This run uses the ASAP7 PDK with modified .lib files. The gates' delay, capacitance and power values were changed, so the results differ from those of the original ASAP7. The other PDK files (.lef, .gds, wire RC) are unchanged.

==> src/rtl/i2c_pkg.sv <==
// Shared definitions for the I2C write sequencer: engine command codes, ACK levels and FSM states.
package i2c_pkg;

  localparam logic [1:0] I2C_CMD_START = 2'b00;
  localparam logic [1:0] I2C_CMD_STOP  = 2'b01;
  localparam logic [1:0] I2C_CMD_TX    = 2'b10;

  localparam logic I2C_ACK  = 1'b0;
  localparam logic I2C_NACK = 1'b1;

  typedef enum logic [3:0] {
    StIdle,
    StIssueStart,
    StWaitStart,
    StIssueAddr,
    StWaitAddr,
    StIssueData,
    StWaitData,
    StIssueStop,
    StWaitStop
  } seq_state_e;

endpackage

==> src/rtl/i2c_tx_fifo.sv <==
// Synchronous write-data FIFO; pointers carry one extra wrap bit to separate full from empty.
module i2c_tx_fifo #(
  parameter int unsigned Depth = 4,
  parameter int unsigned Width = 8
) (
  input  logic             clk_i,
  input  logic             reset_i,
  input  logic             push_i,
  input  logic [Width-1:0] push_data_i,
  output logic             push_ready_o,
  input  logic             pop_i,
  output logic [Width-1:0] pop_data_o,
  output logic             empty_o
);

  localparam int unsigned PtrW = $clog2(Depth);
  localparam logic [PtrW:0] PtrOne = 1;

  logic [Width-1:0] mem_q [Depth];
  logic [PtrW:0]    wr_ptr_q, rd_ptr_q;
  logic             full, do_push, do_pop;

  assign empty_o = (wr_ptr_q == rd_ptr_q);
  assign full    = (wr_ptr_q[PtrW] != rd_ptr_q[PtrW]) &&
                   (wr_ptr_q[PtrW-1:0] == rd_ptr_q[PtrW-1:0]);
  assign do_pop  = pop_i && !empty_o;
  // A pop in the same cycle frees a slot, so a full FIFO can still take a push.
  assign push_ready_o = !full || do_pop;
  assign do_push      = push_i && push_ready_o;
  assign pop_data_o   = mem_q[rd_ptr_q[PtrW-1:0]];

  always_ff @(posedge clk_i) begin
    if (reset_i) begin
      wr_ptr_q <= '0;
      rd_ptr_q <= '0;
    end else begin
      if (do_push) wr_ptr_q <= wr_ptr_q + PtrOne;
      if (do_pop)  rd_ptr_q <= rd_ptr_q + PtrOne;
    end
  end

  always_ff @(posedge clk_i) begin
    if (do_push) mem_q[wr_ptr_q[PtrW-1:0]] <= push_data_i;
  end

endmodule

==> src/rtl/i2c_write_sequencer.sv <==
// Sequences START / TX address / TX data bytes / STOP on the I2C bit engine for one write transfer,
// generating the bus-phase tick and checking every ACK.
module i2c_write_sequencer
  import i2c_pkg::*;
#(
  parameter int unsigned FIFO_DEPTH = 4
) (
  input  logic        clk,
  input  logic        reset,
  input  logic [15:0] clocksPerCycle,
  input  logic        xferStart,
  input  logic        xferAbort,
  input  logic [6:0]  slaveAddr,
  input  logic [7:0]  byteCount,
  input  logic [7:0]  wrData,
  input  logic        wrValid,
  output logic        wrReady,
  output logic        busy,
  output logic        done,
  output logic        nackError,
  output logic [7:0]  bytesSent,
  output logic        cycleDone,
  output logic [1:0]  i2cCommand,
  output logic [7:0]  i2cWriteData,
  output logic        i2cTransactionValid,
  input  logic        i2cBusy,
  input  logic        i2cWriteAck,
  input  logic [7:0]  i2cReadData,
  input  logic        i2cReadDataValid
);

  seq_state_e  state_q, state_d;
  logic [6:0]  addr_q, addr_d;
  logic [7:0]  remaining_q, remaining_d;
  logic [7:0]  bytes_sent_q, bytes_sent_d;
  logic        nack_q, nack_d;
  logic [15:0] tick_cnt_q, tick_cnt_d;
  logic [15:0] tick_last_q, tick_last_d;
  logic [15:0] cpc_last;
  logic        tick, accept, fifo_pop, fifo_empty, ack_bit;
  logic [7:0]  fifo_head;
  logic        unused_read_data;

  assign unused_read_data = ^i2cReadData[7:1];
  assign ack_bit          = i2cReadData[0];

  // The period is only reloaded at the wrap so a mid-period change never shortens a phase.
  assign cpc_last = (clocksPerCycle == 16'd0) ? 16'd0 : clocksPerCycle - 16'd1;
  assign tick     = (tick_cnt_q >= tick_last_q);

  always_comb begin
    tick_cnt_d  = tick_cnt_q + 16'd1;
    tick_last_d = tick_last_q;
    if (tick) begin
      tick_cnt_d  = 16'd0;
      tick_last_d = cpc_last;
    end
  end

  assign cycleDone = tick;
  assign accept    = i2cTransactionValid && tick && !i2cBusy;
  assign fifo_pop  = (state_q == StIssueData) && i2cWriteAck;

  i2c_tx_fifo #(
    .Depth (FIFO_DEPTH),
    .Width (8)
  ) u_fifo (
    .clk_i        (clk),
    .reset_i      (reset),
    .push_i       (wrValid),
    .push_data_i  (wrData),
    .push_ready_o (wrReady),
    .pop_i        (fifo_pop),
    .pop_data_o   (fifo_head),
    .empty_o      (fifo_empty)
  );

  always_comb begin
    state_d             = state_q;
    addr_d              = addr_q;
    remaining_d         = remaining_q;
    bytes_sent_d        = bytes_sent_q;
    nack_d              = nack_q;
    i2cTransactionValid = 1'b0;
    i2cCommand          = I2C_CMD_START;
    i2cWriteData        = 8'h00;
    done                = 1'b0;

    if (fifo_pop) remaining_d = remaining_q - 8'd1;

    unique case (state_q)
      StIdle: begin
        if (xferStart) begin
          state_d      = StIssueStart;
          addr_d       = slaveAddr;
          remaining_d  = byteCount;
          bytes_sent_d = 8'd0;
          nack_d       = 1'b0;
        end
      end
      StIssueStart: begin
        i2cTransactionValid = 1'b1;
        i2cCommand          = I2C_CMD_START;
        if (accept) state_d = StWaitStart;
      end
      StWaitStart: begin
        if (!i2cBusy) state_d = xferAbort ? StIssueStop : StIssueAddr;
      end
      StIssueAddr: begin
        i2cTransactionValid = 1'b1;
        i2cCommand          = I2C_CMD_TX;
        i2cWriteData        = {addr_q, 1'b0};
        if (accept) state_d = StWaitAddr;
      end
      StWaitAddr: begin
        if (i2cReadDataValid && ack_bit == I2C_NACK) begin
          nack_d  = 1'b1;
          state_d = StIssueStop;
        end else if (!i2cBusy) begin
          state_d = (xferAbort || remaining_q == 8'd0) ? StIssueStop : StIssueData;
        end
      end
      StIssueData: begin
        i2cCommand = I2C_CMD_TX;
        if (fifo_empty) begin
          // Underrun: the engine holds SCL low until a byte arrives or we give up.
          if (xferAbort) state_d = StIssueStop;
        end else begin
          i2cTransactionValid = 1'b1;
          i2cWriteData        = fifo_head;
          if (accept) state_d = StWaitData;
        end
      end
      StWaitData: begin
        if (i2cReadDataValid && ack_bit == I2C_NACK) begin
          nack_d  = 1'b1;
          state_d = StIssueStop;
        end else begin
          if (i2cReadDataValid) bytes_sent_d = bytes_sent_q + 8'd1;
          if (!i2cBusy) begin
            state_d = (xferAbort || remaining_q == 8'd0) ? StIssueStop : StIssueData;
          end
        end
      end
      StIssueStop: begin
        i2cTransactionValid = 1'b1;
        i2cCommand          = I2C_CMD_STOP;
        if (accept) state_d = StWaitStop;
      end
      StWaitStop: begin
        if (!i2cBusy) begin
          done    = 1'b1;
          state_d = StIdle;
        end
      end
      default: state_d = StIdle;
    endcase
  end

  always_ff @(posedge clk) begin
    if (reset) begin
      state_q      <= StIdle;
      addr_q       <= 7'd0;
      remaining_q  <= 8'd0;
      bytes_sent_q <= 8'd0;
      nack_q       <= 1'b0;
      tick_cnt_q   <= 16'd0;
      tick_last_q  <= cpc_last;
    end else begin
      state_q      <= state_d;
      addr_q       <= addr_d;
      remaining_q  <= remaining_d;
      bytes_sent_q <= bytes_sent_d;
      nack_q       <= nack_d;
      tick_cnt_q   <= tick_cnt_d;
      tick_last_q  <= tick_last_d;
    end
  end

  assign busy      = (state_q != StIdle);
  assign nackError = nack_q;
  assign bytesSent = bytes_sent_q;

endmodule

==> config.mk <==
export PLATFORM = asap7
export DESIGN_NAME = i2c_write_sequencer
export DESIGN_NICKNAME = d
export VERILOG_FILES = /design/src/rtl/i2c_pkg.sv /design/src/rtl/i2c_tx_fifo.sv /design/src/rtl/i2c_write_sequencer.sv
export SDC_FILE = /design/constraint.sdc
export NUM_CORES = 1
export LEC_CHECK = 0
export ABC_AREA = 1
export BUFFER_PORTS_ARGS = -buffer_cell BUFx4_ASAP7_75t_R
export CAP_MARGIN = 25
export CORE_MARGIN = 1.5
export CORE_UTILIZATION = 59
export CORNER = TC
export CTS_CLUSTER_DIAMETER = 20
export CTS_CLUSTER_SIZE = 28
export DETAILED_ROUTE_END_ITERATION = 12
export PLACE_DENSITY_LB_ADDON = 0.12
export SETUP_SLACK_MARGIN = 40.0
export SLEW_MARGIN = 40
export SYNTH_ARGS = -nofsm -noshare
export SYNTH_HDL_FRONTEND = slang
export SYNTH_SLANG_ARGS = --single-unit
export TC_NLDM_LIB_FILES = /design/modified/asap7sc7p5t_AO_RVT_TT_nldm_211120.lib /design/modified/asap7sc7p5t_INVBUF_RVT_TT_nldm_220122.lib /design/modified/asap7sc7p5t_OA_RVT_TT_nldm_211120.lib /design/modified/asap7sc7p5t_SIMPLE_RVT_TT_nldm_211120.lib /design/modified/asap7sc7p5t_SEQ_RVT_TT_nldm_220123.lib
export TNS_END_PERCENT = 30
==> constraint.sdc <==
# times in ps, capacitances in fF
create_clock -name clk -period 510 [get_ports clk]
set_clock_uncertainty 20 [all_clocks]
set_input_delay 102 -clock clk [delete_from_list [all_inputs] [get_ports clk]]
set_output_delay 102 -clock clk [all_outputs]
set_load 2 [all_outputs]
==> asap7_excerpts/config.mk <==
# Some lines of asap7/config.mk
# A value set with ?= is a default, which the design's own settings replace.
export DONT_USE_CELLS          = *x1p*_ASAP7* *xp*_ASAP7*
export DONT_USE_CELLS          += SDF* ICG*
export IO_PLACER_H             ?= M4
export IO_PLACER_V             ?= M5
export PLACE_DENSITY ?= 0.60
export MIN_ROUTING_LAYER       ?= M2
export MIN_CLK_ROUTING_LAYER   ?= M4
export MAX_ROUTING_LAYER       ?= M7
==> asap7_excerpts/tech.lef <==
# Some lines of asap7/lef/asap7_tech_1x_201209.lef
LAYER M1
  TYPE ROUTING ;
  DIRECTION VERTICAL ;
  PITCH 0.036 ;
  WIDTH 0.018 ;
END M1
LAYER M2
  TYPE ROUTING ;
  DIRECTION HORIZONTAL ;
  WIDTH 0.018 ;
  PITCH 0.045 0.036 ;
END M2
LAYER M3
  TYPE ROUTING ;
  DIRECTION VERTICAL ;
  PITCH 0.036 ;
  WIDTH 0.018 ;
END M3
LAYER M4
  TYPE ROUTING ;
  DIRECTION HORIZONTAL ;
  PITCH 0.048 ;
  WIDTH 0.024 ;
END M4
LAYER M5
  TYPE ROUTING ;
  DIRECTION VERTICAL ;
  PITCH 0.048 ;
  WIDTH 0.024 ;
END M5
LAYER M6
  TYPE ROUTING ;
  DIRECTION HORIZONTAL ;
  PITCH 0.064 ;
  WIDTH 0.032 ;
END M6
LAYER M7
  TYPE ROUTING ;
  DIRECTION VERTICAL ;
  PITCH 0.064 ;
  WIDTH 0.032 ;
  TYPE ROUTING ;
  DIRECTION VERTICAL ;
END M7
# Some lines of asap7/lef/asap7sc7p5t_28_R_1x_220121a.lef
SITE asap7sc7p5t
  CLASS CORE ;
  SIZE 0.054 BY 0.270 ;
END asap7sc7p5t
==> asap7_excerpts/setRC.tcl <==
# Some lines of asap7/setRC.tcl
# kohm/um and fF/um, for estimates until the routed wires are extracted.
set_layer_rc -layer M2 -resistance 4.62311E-02 -capacitance 1.84542E-01
set_layer_rc -layer M3 -resistance 3.63251E-02 -capacitance 1.53955E-01
set_layer_rc -layer M4 -resistance 2.03083E-02 -capacitance 1.89434E-01
set_layer_rc -layer M5 -resistance 1.93005E-02 -capacitance 1.71593E-01
set_layer_rc -layer M6 -resistance 1.18619E-02 -capacitance 1.76146E-01
set_layer_rc -layer M7 -resistance 1.25311E-02 -capacitance 1.47030E-01
set_wire_rc -signal -resistance 3.23151E-02 -capacitance 1.73323E-01
set_wire_rc -clock -resistance 5.13971E-02 -capacitance 1.44549E-01
==> asap7_excerpts/modified/cells.lib <==
/* modified .lib: these are not the original PDK's values */
/* An excerpt, not the whole library; the values are the modified ones that the flow read. It holds,
   for a selection of cell families, the type with the most instances after synthesis of run 1. Some
   cells of the worst setup path after layout of run 1 are included. Some of that path's arcs have
   their delay table, with only the index points near the path's slews and loads. Of an arc's
   conditions, only those that set its delay on the path are kept. The other tables are samples, cut
   to their first index points. Units and nominal conditions, the same in each file, are given once.
   Other cells, attributes and tables are omitted. */
/* /design/modified/asap7sc7p5t_AO_RVT_TT_nldm_211120.lib (modified) */
library (asap7sc7p5t_AO_RVT_TT_nldm_211120) {
  delay_model : table_lookup;
  capacitive_load_unit (1,ff);
  leakage_power_unit : "1pW";
  time_unit : "1ps";
  voltage_unit : "1V";
  nom_voltage : 0.7;
  lu_table_template (delay_template_7x7_x1) {
    variable_1 : input_net_transition;
    variable_2 : total_output_net_capacitance;
  }
  cell (AO21x1_ASAP7_75t_R) {
    area : 0.08748;
    leakage_power () {
      value : 114.053;
    }
    pin (Y) {
      direction : output;
      function : "(A1 * A2) + (B)";
      timing () {
        related_pin : "A1";
        timing_sense : positive_unate;
        timing_type : combinational;
        cell_fall (delay_template_7x7_x1) {
          index_1 ("10, 20, 40, 80");
          index_2 ("0.72, 1.44, 2.88");
          values ( \
            "37.8916, 43.3363, 52.7674", \
            "43.7249, 49.1484, 58.5851", \
            "53.5561, 59.1643, 68.7292", \
            "66.9915, 72.8372, 82.5607" \
          );
        }
      }
      timing () {
        related_pin : "B";
        timing_sense : positive_unate;
        timing_type : combinational;
        when : "(!A1 * A2)";
        cell_fall (delay_template_7x7_x1) {
          index_1 ("10, 20, 40");
          index_2 ("0.72, 1.44, 2.88");
          values ( \
            "39.4845, 44.9467, 54.3684", \
            "44.0651, 49.491, 58.9282", \
            "51.8056, 57.4144, 67.0051" \
          );
        }
      }
    }
    pin (A1) {
      direction : input;
      capacitance : 0.472621;
    }
    pin (A2) {
      direction : input;
      capacitance : 0.484517;
    }
    pin (B) {
      direction : input;
      capacitance : 0.485126;
    }
  }
}
/* /design/modified/asap7sc7p5t_INVBUF_RVT_TT_nldm_220122.lib (modified) */
library (asap7sc7p5t_INVBUF_RVT_TT_nldm_211120) {
  lu_table_template (delay_template_7x7_x1) {
    variable_1 : input_net_transition;
    variable_2 : total_output_net_capacitance;
  }
  cell (BUFx2_ASAP7_75t_R) {
    area : 0.0729;
    leakage_power () {
      value : 103.684;
    }
    pin (Y) {
      direction : output;
      function : "A";
    }
    pin (A) {
      direction : input;
      capacitance : 0.448794;
    }
  }
  cell (BUFx6f_ASAP7_75t_R) {
    area : 0.1458;
    pin (Y) {
      direction : output;
      function : "A";
      timing () {
        related_pin : "A";
        timing_sense : positive_unate;
        timing_type : combinational;
        cell_rise (delay_template_7x7_x1) {
          index_1 ("40, 80");
          index_2 ("2.88, 5.76");
          values ( \
            "39.0423, 42.9613", \
            "49.7815, 53.8845" \
          );
        }
      }
    }
    pin (A) {
      direction : input;
      capacitance : 1.01041;
    }
  }
  cell (INVx1_ASAP7_75t_R) {
    area : 0.04374;
    leakage_power () {
      value : 65.4833;
    }
    pin (Y) {
      direction : output;
      function : "!A";
    }
    pin (A) {
      direction : input;
      capacitance : 0.613729;
    }
  }
  cell (INVx2_ASAP7_75t_R) {
    area : 0.05832;
    pin (Y) {
      direction : output;
      function : "!A";
      timing () {
        related_pin : "A";
        timing_sense : negative_unate;
        timing_type : combinational;
        cell_fall (delay_template_7x7_x1) {
          index_1 ("20, 40, 80");
          index_2 ("2.88, 5.76, 11.52");
          values ( \
            "12.9774, 18.1067, 27.4291", \
            "17.2747, 24.2315, 34.7631", \
            "22.9061, 32.6405, 46.77" \
          );
        }
      }
    }
    pin (A) {
      direction : input;
      capacitance : 1.18088;
    }
  }
}
/* /design/modified/asap7sc7p5t_OA_RVT_TT_nldm_211120.lib (modified) */
library (asap7sc7p5t_OA_RVT_TT_nldm_211120) {
  lu_table_template (delay_template_7x7_x1) {
    variable_1 : input_net_transition;
    variable_2 : total_output_net_capacitance;
  }
  cell (OAI21x1_ASAP7_75t_R) {
    area : 0.11664;
    leakage_power () {
      value : 99.4604;
    }
    pin (Y) {
      direction : output;
      function : "(!A1 * !A2) + (!B)";
      timing () {
        related_pin : "B";
        timing_sense : negative_unate;
        timing_type : combinational;
        when : "(!A1 * A2)";
        cell_rise (delay_template_7x7_x1) {
          index_1 ("10, 20, 40");
          index_2 ("0.72, 1.44");
          values ( \
            "12.6962, 15.4064", \
            "16.8009, 20.5018", \
            "22.3491, 27.6216" \
          );
        }
      }
    }
    pin (A1) {
      direction : input;
      capacitance : 0.94554;
    }
    pin (A2) {
      direction : input;
      capacitance : 0.809622;
    }
    pin (B) {
      direction : input;
      capacitance : 1.06309;
    }
  }
}
/* /design/modified/asap7sc7p5t_SIMPLE_RVT_TT_nldm_211120.lib (modified) */
library (asap7sc7p5t_SIMPLE_RVT_TT_nldm_211120) {
  lu_table_template (delay_template_7x7_x1) {
    variable_1 : input_net_transition;
    variable_2 : total_output_net_capacitance;
  }
  power_lut_template (power_template_7x7_x1) {
    variable_1 : input_transition_time;
    variable_2 : total_output_net_capacitance;
  }
  cell (AND3x1_ASAP7_75t_R) {
    area : 0.08748;
    leakage_power () {
      value : 90.684;
    }
    pin (Y) {
      direction : output;
      function : "(A * B * C)";
      timing () {
        related_pin : "A";
        timing_sense : positive_unate;
        timing_type : combinational;
        cell_rise (delay_template_7x7_x1) {
          index_1 ("5, 10");
          index_2 ("0.72, 1.44, 2.88");
          values ( \
            "38.7687, 45.4635, 56.9129", \
            "41.0622, 47.8408, 59.1587" \
          );
        }
      }
    }
    pin (A) {
      direction : input;
      capacitance : 0.695911;
    }
    pin (B) {
      direction : input;
      capacitance : 0.652558;
    }
    pin (C) {
      direction : input;
      capacitance : 0.651702;
    }
  }
  cell (MAJx2_ASAP7_75t_R) {
    area : 0.13122;
    leakage_power () {
      value : 220.238;
    }
    pin (Y) {
      direction : output;
      function : "(A * B) + (A * C) + (B * C)";
      timing () {
        related_pin : "A";
        timing_sense : positive_unate;
        timing_type : combinational;
        cell_rise (delay_template_7x7_x1) {
          index_1 ("5, 10, 20");
          index_2 ("1.44, 2.88, 5.76");
          values ( \
            "35.9807, 42.3654, 53.2061", \
            "38.43, 44.802, 55.6421", \
            "43.8007, 50.1478, 60.9866" \
          );
        }
      }
    }
    pin (A) {
      direction : input;
      capacitance : 0.537856;
    }
    pin (B) {
      direction : input;
      capacitance : 1.01494;
    }
    pin (C) {
      direction : input;
      capacitance : 0.863109;
    }
  }
  cell (NAND2x1_ASAP7_75t_R) {
    area : 0.08748;
    leakage_power () {
      value : 63.8648;
    }
    pin (Y) {
      direction : output;
      function : "(!A) + (!B)";
      timing () {
        related_pin : "A";
        timing_sense : negative_unate;
        timing_type : combinational;
        cell_rise (delay_template_7x7_x1) {
          index_1 ("5, 10, 20");
          index_2 ("0.72, 1.44, 2.88");
          values ( \
            "12.7638, 16.4098, 23.521", \
            "14.8738, 18.6394, 25.7269", \
            "19.3734, 23.068, 30.2434" \
          );
        }
      }
      internal_power () {
        related_pin : "B";
        rise_power (power_template_7x7_x1) {
          index_1 ("5, 10");
          index_2 ("0.72, 1.44, 2.88");
          values ( \
            "0.195834, 0.203624, 0.209934", \
            "0.18813, 0.194233, 0.201293" \
          );
        }
      }
    }
    pin (A) {
      direction : input;
      capacitance : 0.92087;
    }
    pin (B) {
      direction : input;
      capacitance : 0.921008;
    }
  }
  cell (NOR2x1_ASAP7_75t_R) {
    area : 0.08748;
    leakage_power () {
      value : 79.6009;
    }
    pin (Y) {
      direction : output;
      function : "(!A * !B)";
      timing () {
        related_pin : "A";
        timing_sense : negative_unate;
        timing_type : combinational;
        cell_rise (delay_template_7x7_x1) {
          index_1 ("5, 10, 20");
          index_2 ("0.72, 1.44, 2.88");
          values ( \
            "10.6356, 13.8507, 20.1845", \
            "12.3586, 15.5991, 21.9659", \
            "15.0944, 18.7002, 25.1011" \
          );
        }
      }
      internal_power () {
        related_pin : "B";
        rise_power (power_template_7x7_x1) {
          index_1 ("5, 10");
          index_2 ("0.72, 1.44");
          values ( \
            "0.260012, 0.265108", \
            "0.251769, 0.25961" \
          );
        }
      }
    }
    pin (A) {
      direction : input;
      capacitance : 0.981333;
    }
    pin (B) {
      direction : input;
      capacitance : 0.996836;
    }
  }
  cell (OR3x1_ASAP7_75t_R) {
    area : 0.08748;
    leakage_power () {
      value : 80.0171;
    }
    pin (Y) {
      direction : output;
      function : "(A) + (B) + (C)";
      timing () {
        related_pin : "A";
        timing_sense : positive_unate;
        timing_type : combinational;
        cell_rise (delay_template_7x7_x1) {
          index_1 ("5, 10");
          index_2 ("0.72, 1.44");
          values ( \
            "21.6867, 26.6749", \
            "24.4181, 29.3969" \
          );
        }
      }
    }
    pin (A) {
      direction : input;
      capacitance : 0.461377;
    }
    pin (B) {
      direction : input;
      capacitance : 0.431388;
    }
    pin (C) {
      direction : input;
      capacitance : 0.431611;
    }
  }
  cell (XOR2x2_ASAP7_75t_R) {
    area : 0.16038;
    leakage_power () {
      value : 217.758;
    }
    pin (Y) {
      direction : output;
      function : "(A * !B) + (!A * B)";
      timing () {
        related_pin : "A";
        timing_sense : positive_unate;
        timing_type : combinational;
        when : "!B";
        cell_rise (delay_template_7x7_x1) {
          index_1 ("5, 10");
          index_2 ("1.44, 2.88, 5.76");
          values ( \
            "37.4037, 43.7472, 54.6189", \
            "39.3624, 45.7016, 56.5731" \
          );
        }
      }
    }
    pin (A) {
      direction : input;
      capacitance : 0.95767;
    }
    pin (B) {
      direction : input;
      capacitance : 1.01091;
    }
  }
}
/* /design/modified/asap7sc7p5t_SEQ_RVT_TT_nldm_220123.lib (modified) */
library (asap7sc7p5t_SEQ_RVT_TT_nldm_220123) {
  lu_table_template (delay_template_7x7) {
    variable_1 : input_net_transition;
    variable_2 : total_output_net_capacitance;
  }
  power_lut_template (passive_power_template_7x1) {
    variable_1 : input_transition_time;
  }
  cell (DFFHQNx1_ASAP7_75t_R) {
    area : 0.2916;
    leakage_power () {
      value : 291.766;
    }
    pin (QN) {
      direction : output;
      function : "IQN";
      timing () {
        related_pin : "CLK";
        timing_sense : non_unate;
        timing_type : rising_edge;
        cell_rise (delay_template_7x7) {
          index_1 ("40, 80");
          index_2 ("1.44, 2.88, 5.76, 11.52");
          values ( \
            "85.7703, 96.7315, 115.089, 147.723", \
            "96.021, 106.989, 125.353, 157.98" \
          );
        }
      }
    }
    pin (CLK) {
      direction : input;
      capacitance : 0.398778;
      internal_power () {
        when : "(!D * !QN)";
        fall_power (passive_power_template_7x1) {
          index_1 ("5, 10, 20");
          values ( \
            "0.602529, 0.598925, 0.592731" \
          );
        }
      }
    }
    pin (D) {
      direction : input;
      capacitance : 0.46941;
    }
    ff (IQN,IQNN) {
      clocked_on : "CLK";
      next_state : "!D";
    }
  }
}
(results with the modified .lib)
Use of the excerpt's cells after synthesis of run 1
Instances and area
  INVx1: count 101, area 4.418 µm²
  DFFHQNx1: count 100, area 29.160 µm²
  NOR2x1: count 99, area 8.661 µm²
  NAND2x1: count 97, area 8.486 µm²
  AO21x1: count 63, area 5.511 µm²
  OAI21x1: count 43, area 5.016 µm²
  XOR2x2: count 27, area 4.330 µm²
  AND3x1: count 20, area 1.750 µm²
  BUFx2: count 18, area 1.312 µm²
  OR3x1: count 12, area 1.050 µm²
  BUFx6f: count 9, area 1.312 µm²
  INVx2: count 5, area 0.292 µm²
  MAJx2: count 2, area 0.262 µm²
  other types (23): count 108, area 14.682 µm²
  all cells: count 704, area 86.241 µm²

Slew, load and delay along the final worst setup path of run 1
Extracted parasitics: loads include the wires, and delays are computed at the effective capacitance, not at the whole load.
Start of the path
  path kind: flip-flop to output port
  clock arrival at the launching flip-flop: 109.4 ps
Arc by arc
  DFFHQNx1: pins CLK->QN, edge in and out rise->rise, wire delay to the input 0.0 ps, input transition 46.5 ps, load 3.58 fF, arc delay 102.6 ps, arrival at the output 212.1 ps
  INVx2: pins A->Y, edge in and out rise->fall, wire delay to the input 0.5 ps, input transition 60.6 ps, load 9.50 fF, arc delay 34.6 ps, arrival at the output 247.2 ps
  AO21x1: pins A1->Y, edge in and out fall->fall, wire delay to the input 4.0 ps, input transition 51.0 ps, load 0.52 fF, arc delay 55.7 ps, arrival at the output 306.9 ps
  AO21x1: pins B->Y, edge in and out fall->fall, wire delay to the input 0.0 ps, input transition 17.0 ps, load 0.49 fF, arc delay 41.0 ps, arrival at the output 347.9 ps
  AO21x1: pins A1->Y, edge in and out fall->fall, wire delay to the input 0.0 ps, input transition 16.3 ps, load 1.86 fF, arc delay 49.6 ps, arrival at the output 397.5 ps
  OAI21x1: pins B->Y, edge in and out fall->rise, wire delay to the input 0.3 ps, input transition 31.9 ps, load 1.08 fF, arc delay 22.4 ps, arrival at the output 420.2 ps
  BUFx6f: pins A->Y, edge in and out rise->rise, wire delay to the input 0.1 ps, input transition 41.1 ps, load 2.46 fF, arc delay 38.6 ps, arrival at the output 458.9 ps
End of the path
  arrival: 459.4 ps
  data required time: 388.0 ps
  setup slack: -71.4 ps

(results with the modified .lib)
==> run summary, run 1 <==
Clk buf depth - 2
Area Growth Syn to Fin - 25.0%
Fin. max-slew vios - 0
Synth top area share - 0.338
CTS tree - done
IO Count - 79
Placer congestion estimate - 0.557
Share of layout cells above drive strength 1 - 0.360
Failing checks - negative setup slack
Leak Pwr - 98.0 nW
Top post-synthesis cells by area - DFFHQNx1 34%, NOR2x1 10%, NAND2x1 9.8%
Most common cell in the netlist - INVx1
Reg clk slew, reported paths - 47 ps
Placement Cell Area - 95.4 um2
Via count - 6020
Htree depth - 3
CP required - 388 ps
Register area share after synthesis - 0.338
Setup crit end kind - primary output
Max-Slew Margin vs Limit - 0.715
Setup CP Type - reg -> out
Fillers - 715
Final count of hold timing violations - 0
CP Max Fanout - 15
Fmax - 1720 MHz
Via/cell ratio - 6.34
Final WL - 1.62 mm
Startpoint types - register
Predominant post-synthesis flop cell - DFFHQNx1
Maximum VDD drop - 3.58 mV
Post-synth top area cell - DFFHQNx1
Number of global-route vias before repair - 5907
# setup viols final - 13
Max-Cap Viols - 0
Async set or reset register ratio after synthesis - 0
Die height - 15.1 um
Nets - 911
Initial drt markers - 109
Period utilization - 1.14
PortBufs - 71
Gate Count Post-Synth - 704
Rows - 44
Clock buffer count from CTS - 9
Die X - 15.1 um
GR Util M2 - 0.183
Ant. Diodes - 0
Pre-antenna DRT Iters - 4
Area of the core - 143 um2
Post-synth cell types - 36
Worst EP arrival - 459 ps
Root Buffer - BUFx4
Worst R2R Setup Slack - 2 ps
Mapped Area - 86.2 um2
Gr ovfl total - 0
Ys Warns - 1
Routed Antenna Nets - 0
Starting density of the core - 0.603
Drc violations - 0
Synth Register Bits - 100
Slew @ Worst Pin - 91.1 ps
Hold Path Class - in -> reg
Finished Cell Area - 108 um2
Total GRT Usage - 0.0877
Mapped Nets - 759
RSZ-0062 raised after global routing - true
Die Footprint - 228 um2
DR WL/cell - 1.71 um
Status - finished, violations left
Most Crowded Layer GR - M3
Hpwl dp - 1.13 mm
First-pass GRT wire length - 2.63 mm
Power per cell area - 8130 nW/um2
Mapped Avg Cell Area - 0.123 um2
Fin crit period - 581 ps
GR Layer Usage M3 - 0.188
Place WS - 2.10 ps
Synth top cells by count - 101 x INVx1, 100 x DFFHQNx1, 99 x NOR2x1
CTS sink cnt - 100
GR Util M4 - 0.0267
Clk Latency, worst-skew pair - 109 ps
Largest net degree at the start of global routing - 19
Final setup margin - -71.4 ps
[placed cells by master, fill, tap and decap left out, drive strengths merged, types with 3 or more instances in the layout]
master and count:
AND3 23, XNOR2 5, AO21 63, NAND2 107, INV 113, NOR2 111
OA21 14, OAI21 43, NOR3 19, NAND3 3, DFFHQN 100, OR3 12
AOI21 14, XOR2 28, OA211 7, BUF 183, AND2 6
[cell families after synthesis]
family,count (synthesis),share of synthesized area
compound gates,144,0.173
xor+xnor,33,0.0615
fa+ha+maj,2,0.00304
buf+inv,141,0.0974
flops,100,0.338
simple gates,284,0.327
[critical path, stage by stage (launching register included)]
cell,delay [ps]
DFFHQNx1,103
INVx2,35
AO21x1,56
AO21x1,41
AO21x1,50
OAI21x1,22
BUFx6f,39
[through the flow]
| step | power, W | util | cells | setup TNS (ps) | hold WS, ps |
|---|---|---|---|---|---|
| final | 0.000877 | 0.754 | 949 | -667 | 8.90 |
| after global routing | 0.000904 | 0.754 | 949 | -1025 | 0.935 |
| after CTS | 0.000864 | 0.737 | 934 | -651 | 6.54 |
| after detailed placement | 0.000650 | 0.667 | 861 | 0 | 68.0 |
| after global placement | 0.000644 | 0.667 | 861 | 0 | 66.9 |
| after floorplan | 0.000610 | - | 704 | 0 | 64.3 |
[flip-flops by register name, summed over array words and instances (netlist names), named ones only]
signal           flops
nackError            1
state_q              4
u_fifo.wr_ptr_q      3
u_fifo.mem_q        32
tick_cnt_q          16
addr_q               7
bytesSent            8
tick_last_q         16
remaining_q          8
u_fifo.rd_ptr_q      3
[routing by layer]
layer	wire length (um)	vias to the layer above
M1	-	2493
M6	0	0
M7	0	-
M5	61	0
M4	105	54
M2	604	3227
M3	852	246
[layout make-up]
type | count | area [um2] | share of cell area
clock buffer | 11 | 1.47 | 0.0137
clock inverter | 5 | 0.729 | 0.00676
inverter | 109 | 5.09 | 0.0472
multi-input combinational | 464 | 50.1 | 0.464
sequential | 100 | 29.2 | 0.271
tap | 88 | 2.57 | 0.0238
timing repair buffer | 172 | 18.7 | 0.174
[repair_timing]
item | CTS | global route
cloned | 1 | 1
pin swaps | 70 | 70
hold endpoints to repair | 1 | 1
resized for setup | 73 | 25
hold buffers | 1 | 1
setup buffers | 55 | 13
endpoints found under the setup margin | 79 | 96
[power breakdown]
part,switching (W),internal (W)
combinational,0.000172,0.000207
clock,0.0000777,0.0000700
sequential,0.0000305,0.000319
total,0.000281,0.000596
[path summary, 6_finish.rpt]
kind | startpoint | cells after the start | end
worst max-delay path | register | 6 | i2cWriteData[2]
worst min-delay path | reset | 2 | bytesSent[5]
worst max register to register | state_q[3] | 12 | state_q[2]
worst min register to register | tick_last_q[0] | 3 | tick_last_q[0]
Power figures use the tool's default switching activity.
==> run 2, diff against run 1 <==
--- a/config.mk
+++ b/config.mk
@@ -8,14 +8,16 @@
 export ABC_AREA = 1
 export BUFFER_PORTS_ARGS = -buffer_cell BUFx4_ASAP7_75t_R
 export CAP_MARGIN = 25
+export CELL_PAD_IN_SITES_DETAIL_PLACEMENT = 1
+export CELL_PAD_IN_SITES_GLOBAL_PLACEMENT = 2
 export CORE_MARGIN = 1.5
-export CORE_UTILIZATION = 59
+export CORE_UTILIZATION = 38
 export CORNER = TC
 export CTS_CLUSTER_DIAMETER = 20
 export CTS_CLUSTER_SIZE = 28
 export DETAILED_ROUTE_END_ITERATION = 12
 export PLACE_DENSITY_LB_ADDON = 0.12
-export SETUP_SLACK_MARGIN = 40.0
+export SETUP_SLACK_MARGIN = 30.0
 export SLEW_MARGIN = 40
 export SYNTH_ARGS = -nofsm -noshare
 export SYNTH_HDL_FRONTEND = slang
==> constraint.sdc (replaced) <==
# times in ps, capacitances in fF
create_clock -name clk -period 550 [get_ports clk]
set_clock_uncertainty 20 [all_clocks]
set_input_delay 110 -clock clk [delete_from_list [all_inputs] [get_ports clk]]
set_output_delay 110 -clock clk [all_outputs]
set_load 2 [all_outputs]
(results with the modified .lib)
==> run 2 against run 1 <==
Effect of this change:
- the flow still finishes with violations (negative setup slack)
- register-to-register slack improved by 28 ps
- first-iteration DRC count shrank 44%
- final cell count shrank 2.0%
- routed wire length rose by 4.1%
- worst setup slack improved by 32 ps
- via count fell by 6.3%
- non-clock buffer count down 40
- critical endpoint unchanged
==> run summary, run 2 (same netlist as run 1, synthesis figures left out) <==
Commonest cells after routing, fill and taps aside - 99 x DFFHQNx1, 96 x INVx1, 93 x NOR2x1, 89 x NAND2x1, 66 x BUFx4
Core Util, Final - 0.462 (-0.292)
Via/cell ratio - 6.06 (-4.4%)
Setup crit end kind - primary output
Most common cell after layout, fill and taps aside - DFFHQNx1
Worst EP arrival - 460 ps (about the same)
Initial drt markers - 61 (-44%)
Startpoint types - register
Place WS - 24.5 ps (+22.4 ps)
Via count - 5638 (-6.3%)
Reg2reg end - tick_last_q[5]
Setup CP Type - reg -> out
Total power draw - 0.000756 W (-14%)
Total GRT Usage - 0.0642 (-0.0235)
Cells on worst reg2reg path - 14 (+2)
RSZ-0062 raised after global routing - true
Worst path bufs/invs - 2 (unchanged)
Starting density of the core - 0.387 (-0.216)
Crit path capture - i2cWriteData[2]
Power per cell area - 7340 nW/um2 (-9.8%)
Top cell by count, worst path - AO21x1
Reg clk slew, reported paths - 48 ps (about the same)
CTS sink cnt - 100 (unchanged)
Hpwl dp - 1.28 mm (+13%)
Hold Path Class - in -> reg
Root Buffer - BUFx4
CP required - 420 ps (+32 ps)
Number of flip-flops in the largest register - 32 (unchanged)
Routed Antenna Nets - 0 (unchanged)
Worst R2R Setup Slack - 29 ps (+28 ps)
Post-Layout Cell Count - 930 (-2.0%)
Clk Latency, worst-skew pair - 110 ps (about the same)
Placer congestion estimate - 0.552 (-0.84%)
CTS tree - done
First-pass GRT wire length - 2.75 mm (+4.2%)
Nets - 870 (-4.5%)
Fillers - 1491 (+110%)
Final count of hold timing violations - 0 (unchanged)
Final WL - 1.69 mm (+4.1%)
PortBufs - 71 (unchanged)
Final setup margin - -39.9 ps (+31.5 ps)
Share of layout cells above drive strength 1 - 0.324 (-0.0357)
Drc violations - 0 (unchanged)
Pre-antenna DRT Iters - 2 (-2)
CP Max Fanout - 15 (unchanged)
Status - finished, violations left
Critical Path Stages - 6 (unchanged)
Leak Pwr - 90.2 nW (-7.9%)
Number of global-route vias before repair - 5804 (-1.7%)
Cell chain of the critical path - BUFx6f, AO21x1, AO21x1, AO21x1, OAI21x1, BUFx6f
Rows - 55 (+25%)
Max-Slew Margin vs Limit - 0.671 (-0.0442)
# setup viols final - 10 (-3)
Hold slack - 17.0 ps (+8.14 ps)
Htree depth - 3 (unchanged)
IO Count - 79 (unchanged)
Clock buffer count from CTS - 9 (unchanged)
Area of the core - 223 um2 (+56%)
Ant. Diodes - 0 (unchanged)
Max-Cap Viols - 0 (unchanged)
Reg2reg start - tick_cnt_q[14]
Worst path max stage delay - 94 ps (-8 ps)
Delay-heaviest family, CP - compound AO/OA/AOI/OAI gates
DR WL/cell - 1.82 um (+6.2%)
Slew @ Worst Pin - 105 ps (+14.1 ps)
Failing checks - negative setup slack
Largest net degree at the start of global routing - 20 (+1)
Die height - 18.1 um (+20%)
Fmax - 1700 MHz
Placed cell count - 873 (+1.4%)
Fin. max-slew vios - 0 (unchanged)
Die X - 18.1 um (+20%)
Clk buf depth - 2 (unchanged)
Area Growth Syn to Fin - 19.4%
Die Footprint - 326 um2 (+43%)
Gr ovfl total - 0 (unchanged)
Fin crit period - 590 ps
Period utilization - 1.07
Maximum VDD drop - 3.09 mV (-14%)
Critical path's slowest cell - DFFHQNx1
[run 2: cell types whose count changed in the layout (fill, tap and decap cells not counted), moves of 2 or more]
cell,previous run,this run
BUFx2,3,1
BUFx12f,3,1
NAND2x2,20,17
BUFx6f,39,20
NAND2x1,87,89
BUFx3,68,52
INVx5,0,2
AND2x2,3,5
BUFx4f,4,2
AND2x4,3,1
[run 2: report_power, final]
| group | total, W | internal (W) | switching, W |
|---|---|---|---|
| registers | 0.000324 | 0.000296 | 0.0000278 |
| logic | 0.000292 | 0.000146 | 0.000147 |
| clock network | 0.000139 | 0.0000653 | 0.0000741 |
[run 2: per-stage QoR]
step	setup TNS [ps]	area (um2)
floorplan	0	86.2
global placement	0	95.0
detailed placement	0	95.0
CTS	-388	100
global route	-480	103
finish	-262	103
[run 2: worst min path at each step]
stage / start / to / slack, ps / cells after the start
after global placement: tick_last_q[15] / tick_last_q[15] / 68 / 1
after global routing: reset / bytesSent[6] / 9 / 2
final: reset / bytesSent[6] / 17 / 2
after CTS: reset / bytesSent[6] / 14 / 2
after floorplan: tick_last_q[15] / tick_last_q[15] / 64 / 1
after detailed placement: tick_last_q[15] / tick_last_q[15] / 68 / 1
[run 2: metal layers]
metal | routed length, um | GRT usage | part of all wire | up-vias
M1 | - | - | - | 2410
M2 | 716 | 0.140 | 0.42 | 3055
M3 | 857 | 0.136 | 0.51 | 122
M4 | 59 | 0.0169 | 0.035 | 51
M5 | 56 | 0.0179 | 0.033 | 0
M6 | 0 | 0 | 0 | 0
M7 | 0 | 0 | 0 | -
[run 2: what timing repair did]
action,4_1_cts,5_1_grt
gates cloned,0,0
hold endpoints to repair,1,0
endpoints found under the setup margin,32,54
resized for setup,39,27
setup buffers,24,16
pin swaps,18,32
hold buffers,1,0
[run 2: layout make-up]
class                   count  area [um2]  area share
clock buffers              11        1.47      0.0143
clock inverters             5       0.729     0.00708
inverters                 109        5.09      0.0494
multi-input cells         463        49.6       0.481
flip-flops and latches    100        29.2       0.283
well taps                 110        3.21      0.0311
repair buffers            132        13.7       0.133
==> run 3, diff against run 2 <==
--- a/config.mk
+++ b/config.mk
@@ -16,6 +16,7 @@
 export CTS_CLUSTER_DIAMETER = 20
 export CTS_CLUSTER_SIZE = 28
 export DETAILED_ROUTE_END_ITERATION = 12
+export MAX_ROUTING_LAYER = M5
 export PLACE_DENSITY_LB_ADDON = 0.12
 export SETUP_SLACK_MARGIN = 30.0
 export SLEW_MARGIN = 40
(results with the modified .lib)
==> run 3 against run 2 <==
Effect of this change:
- the run still ends with negative setup slack unresolved
- critical path depth unchanged
- clock power down 6%
- final area down 1.7%
- register-to-register slack better by 9 ps
- core utilization down 0.80 points
- first-iteration DRC count up 25%
- flip-flop and latch count unchanged
- sequential power about the same
- worst hold slack better by 4.7 ps
- combinational power down 2%
- sequential share of layout area up 0.50 points
==> run summary, run 3 (same netlist as run 1, synthesis figures left out) <==
Maximum VDD drop - 1.98 mV (-36%)
# setup viols final - 10 (unchanged)
Seq pwr share - 0.438 (+0.010)
Post-Layout Cell Count - 920 (-1.1%)
Max-Cap Viols - 0 (unchanged)
Root Buffer - BUFx4
Number of global-route vias before repair - 5847 (+0.74%)
Sw frac - 0.322 (-0.00669)
Sw Pwr - 0.000238 W (-4.2%)
Status - finished, violations left
Cell-internal power - 0.000501 W (-1.2%)
Share of layout cells above drive strength 1 - 0.307 (-0.0170)
Setup CP Type - reg -> out
Via/cell ratio - 6.03 (-0.45%)
Hold Path Origin - reset
CTS sink cnt - 100 (unchanged)
Cell chain of the critical path - BUFx6f, AO21x1, AO21x1, AO21x1, OAI21x1, BUFx6f
DR WL/cell - 1.80 um (-0.95%)
Clk Latency, worst-skew pair - 108 ps (-2 ps)
Period utilization - 1.06 (-0.0128)
RSZ-0062 raised after global routing - true
Hold Crit Depth - 2 (unchanged)
Power per cell area - 7300 nW/um2 (-0.45%)
Clock buffer count from CTS - 9 (unchanged)
Via count - 5552 (-1.5%)
CP Max Fanout - 14 (-1)
Starting density of the core - 0.387 (unchanged)
IO Count - 79 (unchanged)
Leak Pwr - 87.7 nW (-2.8%)
Final setup margin - -32.8 ps (+7.06 ps)
Critical path's slowest cell - DFFHQNx1
Placed cell count - 873 (unchanged)
Rows - 55 (unchanged)
Initial drt markers - 76 (+25%)
Fin. max-slew vios - 0 (unchanged)
Hold Crit Endpoint - bytesSent[6]
Nets - 861 (-1.0%)
Pre-antenna DRT Iters - 4 (+2)
Max-Slew Margin vs Limit - 0.676 (+0.00457)
Largest net degree at the start of global routing - 20 (unchanged)
Worst path bufs/invs - 2 (unchanged)
Logic pwr share - 0.385 (-0.002)
Total GRT Usage - 0.0826 (+0.0185)
Fmax - 1720 MHz (+1.2%)
Clock power frac - 0.177 (-0.007)
Clk buf depth - 2 (unchanged)
Startpoint types - register
Gr ovfl total - 0 (unchanged)
Reg2reg start - tick_cnt_q[1]
Top cell by count, worst path - AO21x1
Routed Antenna Nets - 0 (unchanged)
Cells on worst reg2reg path - 14 (unchanged)
Most common cell after layout, fill and taps aside - DFFHQNx1
Delay-heaviest family, CP - compound AO/OA/AOI/OAI gates
Reg clk slew, reported paths - 43 ps (-5 ps)
Reg2reg end - tick_cnt_q[14]
Hpwl dp - 1.28 mm (-0.11%)
Die height - 18.1 um (unchanged)
Htree depth - 3 (unchanged)
Placer congestion estimate - 0.598 (+8.4%)
Drc violations - 0 (unchanged)
Area of the core - 223 um2 (unchanged)
Worst R2R Setup Slack - 39 ps (+9 ps)
Worst EP arrival - 453 ps (-7 ps)
Core Util, Final - 0.454 (-0.00798)
Die Footprint - 326 um2 (unchanged)
Hold Path Class - in -> reg
CP required - 420 ps (about the same)
First-pass GRT wire length - 2.70 mm (-1.8%)
Die X - 18.1 um (unchanged)
Fin crit period - 583 ps (-7.06 ps)
CTS tree - done
Number of flip-flops in the largest register - 32 (unchanged)
Final count of hold timing violations - 0 (unchanged)
Final WL - 1.66 mm (-2.0%)
Slew @ Worst Pin - 104 ps (-1.46 ps)
PortBufs - 71 (unchanged)
Commonest cells after routing, fill and taps aside - 99 x DFFHQNx1, 97 x NOR2x1, 96 x INVx1, 93 x NAND2x1, 67 x BUFx4
Hold slack - 21.8 ps (+4.71 ps)
Setup crit end kind - primary output
Area Growth Syn to Fin - 17.3%
Ant. Diodes - 0 (unchanged)
Failing checks - negative setup slack
Worst path max stage delay - 93 ps (-2 ps)
## run 3: per-stage QoR
step / cell area (um2) / setup WS (ps) / TNS, ps / power [W]
global placement: 95.0 / 24.7 / 0 / 0.000598
finish: 101 / -32.8 / -224 / 0.000739
CTS: 99.1 / -42.3 / -336 / 0.000734
global route: 101 / -55.3 / -470 / 0.000766
detailed placement: 95.0 / 25.6 / 0 / 0.000602
floorplan: 86.2 / 64.1 / 0 / 0.000566
## run 3: timing repair
action                                  4_1_cts  5_1_grt
setup buffers                                17       14
hold buffers                                  0        1
hold endpoints to repair                      0        1
gates resized for setup                      33       18
pin swaps                                    12       23
endpoints found under the setup margin       32       44
## run 3: cell type report
cell class / count / area [um2]
clock buffers: 11 / 1.47
clock inverters: 4 / 0.335
fillers: 1458 / 122
inverters: 109 / 5.04
multi-input cells: 463 / 49.2
flip-flops and latches: 100 / 29.2
well taps: 110 / 3.21
repair buffers: 123 / 12.7
## run 3: worst max-delay path by stage
stage / end / slack (ps) / cells after the start
2_1_floorplan: tick_cnt_q[14] / 64 / 14
3_3_place_gp: i2cWriteData[2] / 25 / 7
3_5_place_dp: i2cWriteData[2] / 26 / 7
4_1_cts: i2cWriteData[2] / -42 / 6
5_1_grt: i2cWriteData[2] / -55 / 6
6_report: i2cWriteData[2] / -33 / 6
## run 3: metal layers
layer,part of all wire,vias up,global-route usage,routed length [um]
M1,-,2390,-,-
M2,0.43,2957,0.143,710
M3,0.49,146,0.130,809
M4,0.044,59,0.0157,72
M5,0.037,0,0.0198,62
M6,0,0,-,0
M7,0,-,-,0
## run 3: power groups by stage
| stage | combinational (W) | sequential [W] | clock [W] |
|---|---|---|---|
| after floorplan | 0.000234 | 0.000332 | 0 |
| after global placement | 0.000263 | 0.000334 | 0 |
| after detailed placement | 0.000267 | 0.000335 | 0 |
| after CTS | 0.000276 | 0.000324 | 0.000134 |
| after global routing | 0.000300 | 0.000326 | 0.000140 |
| final | 0.000285 | 0.000324 | 0.000131 |
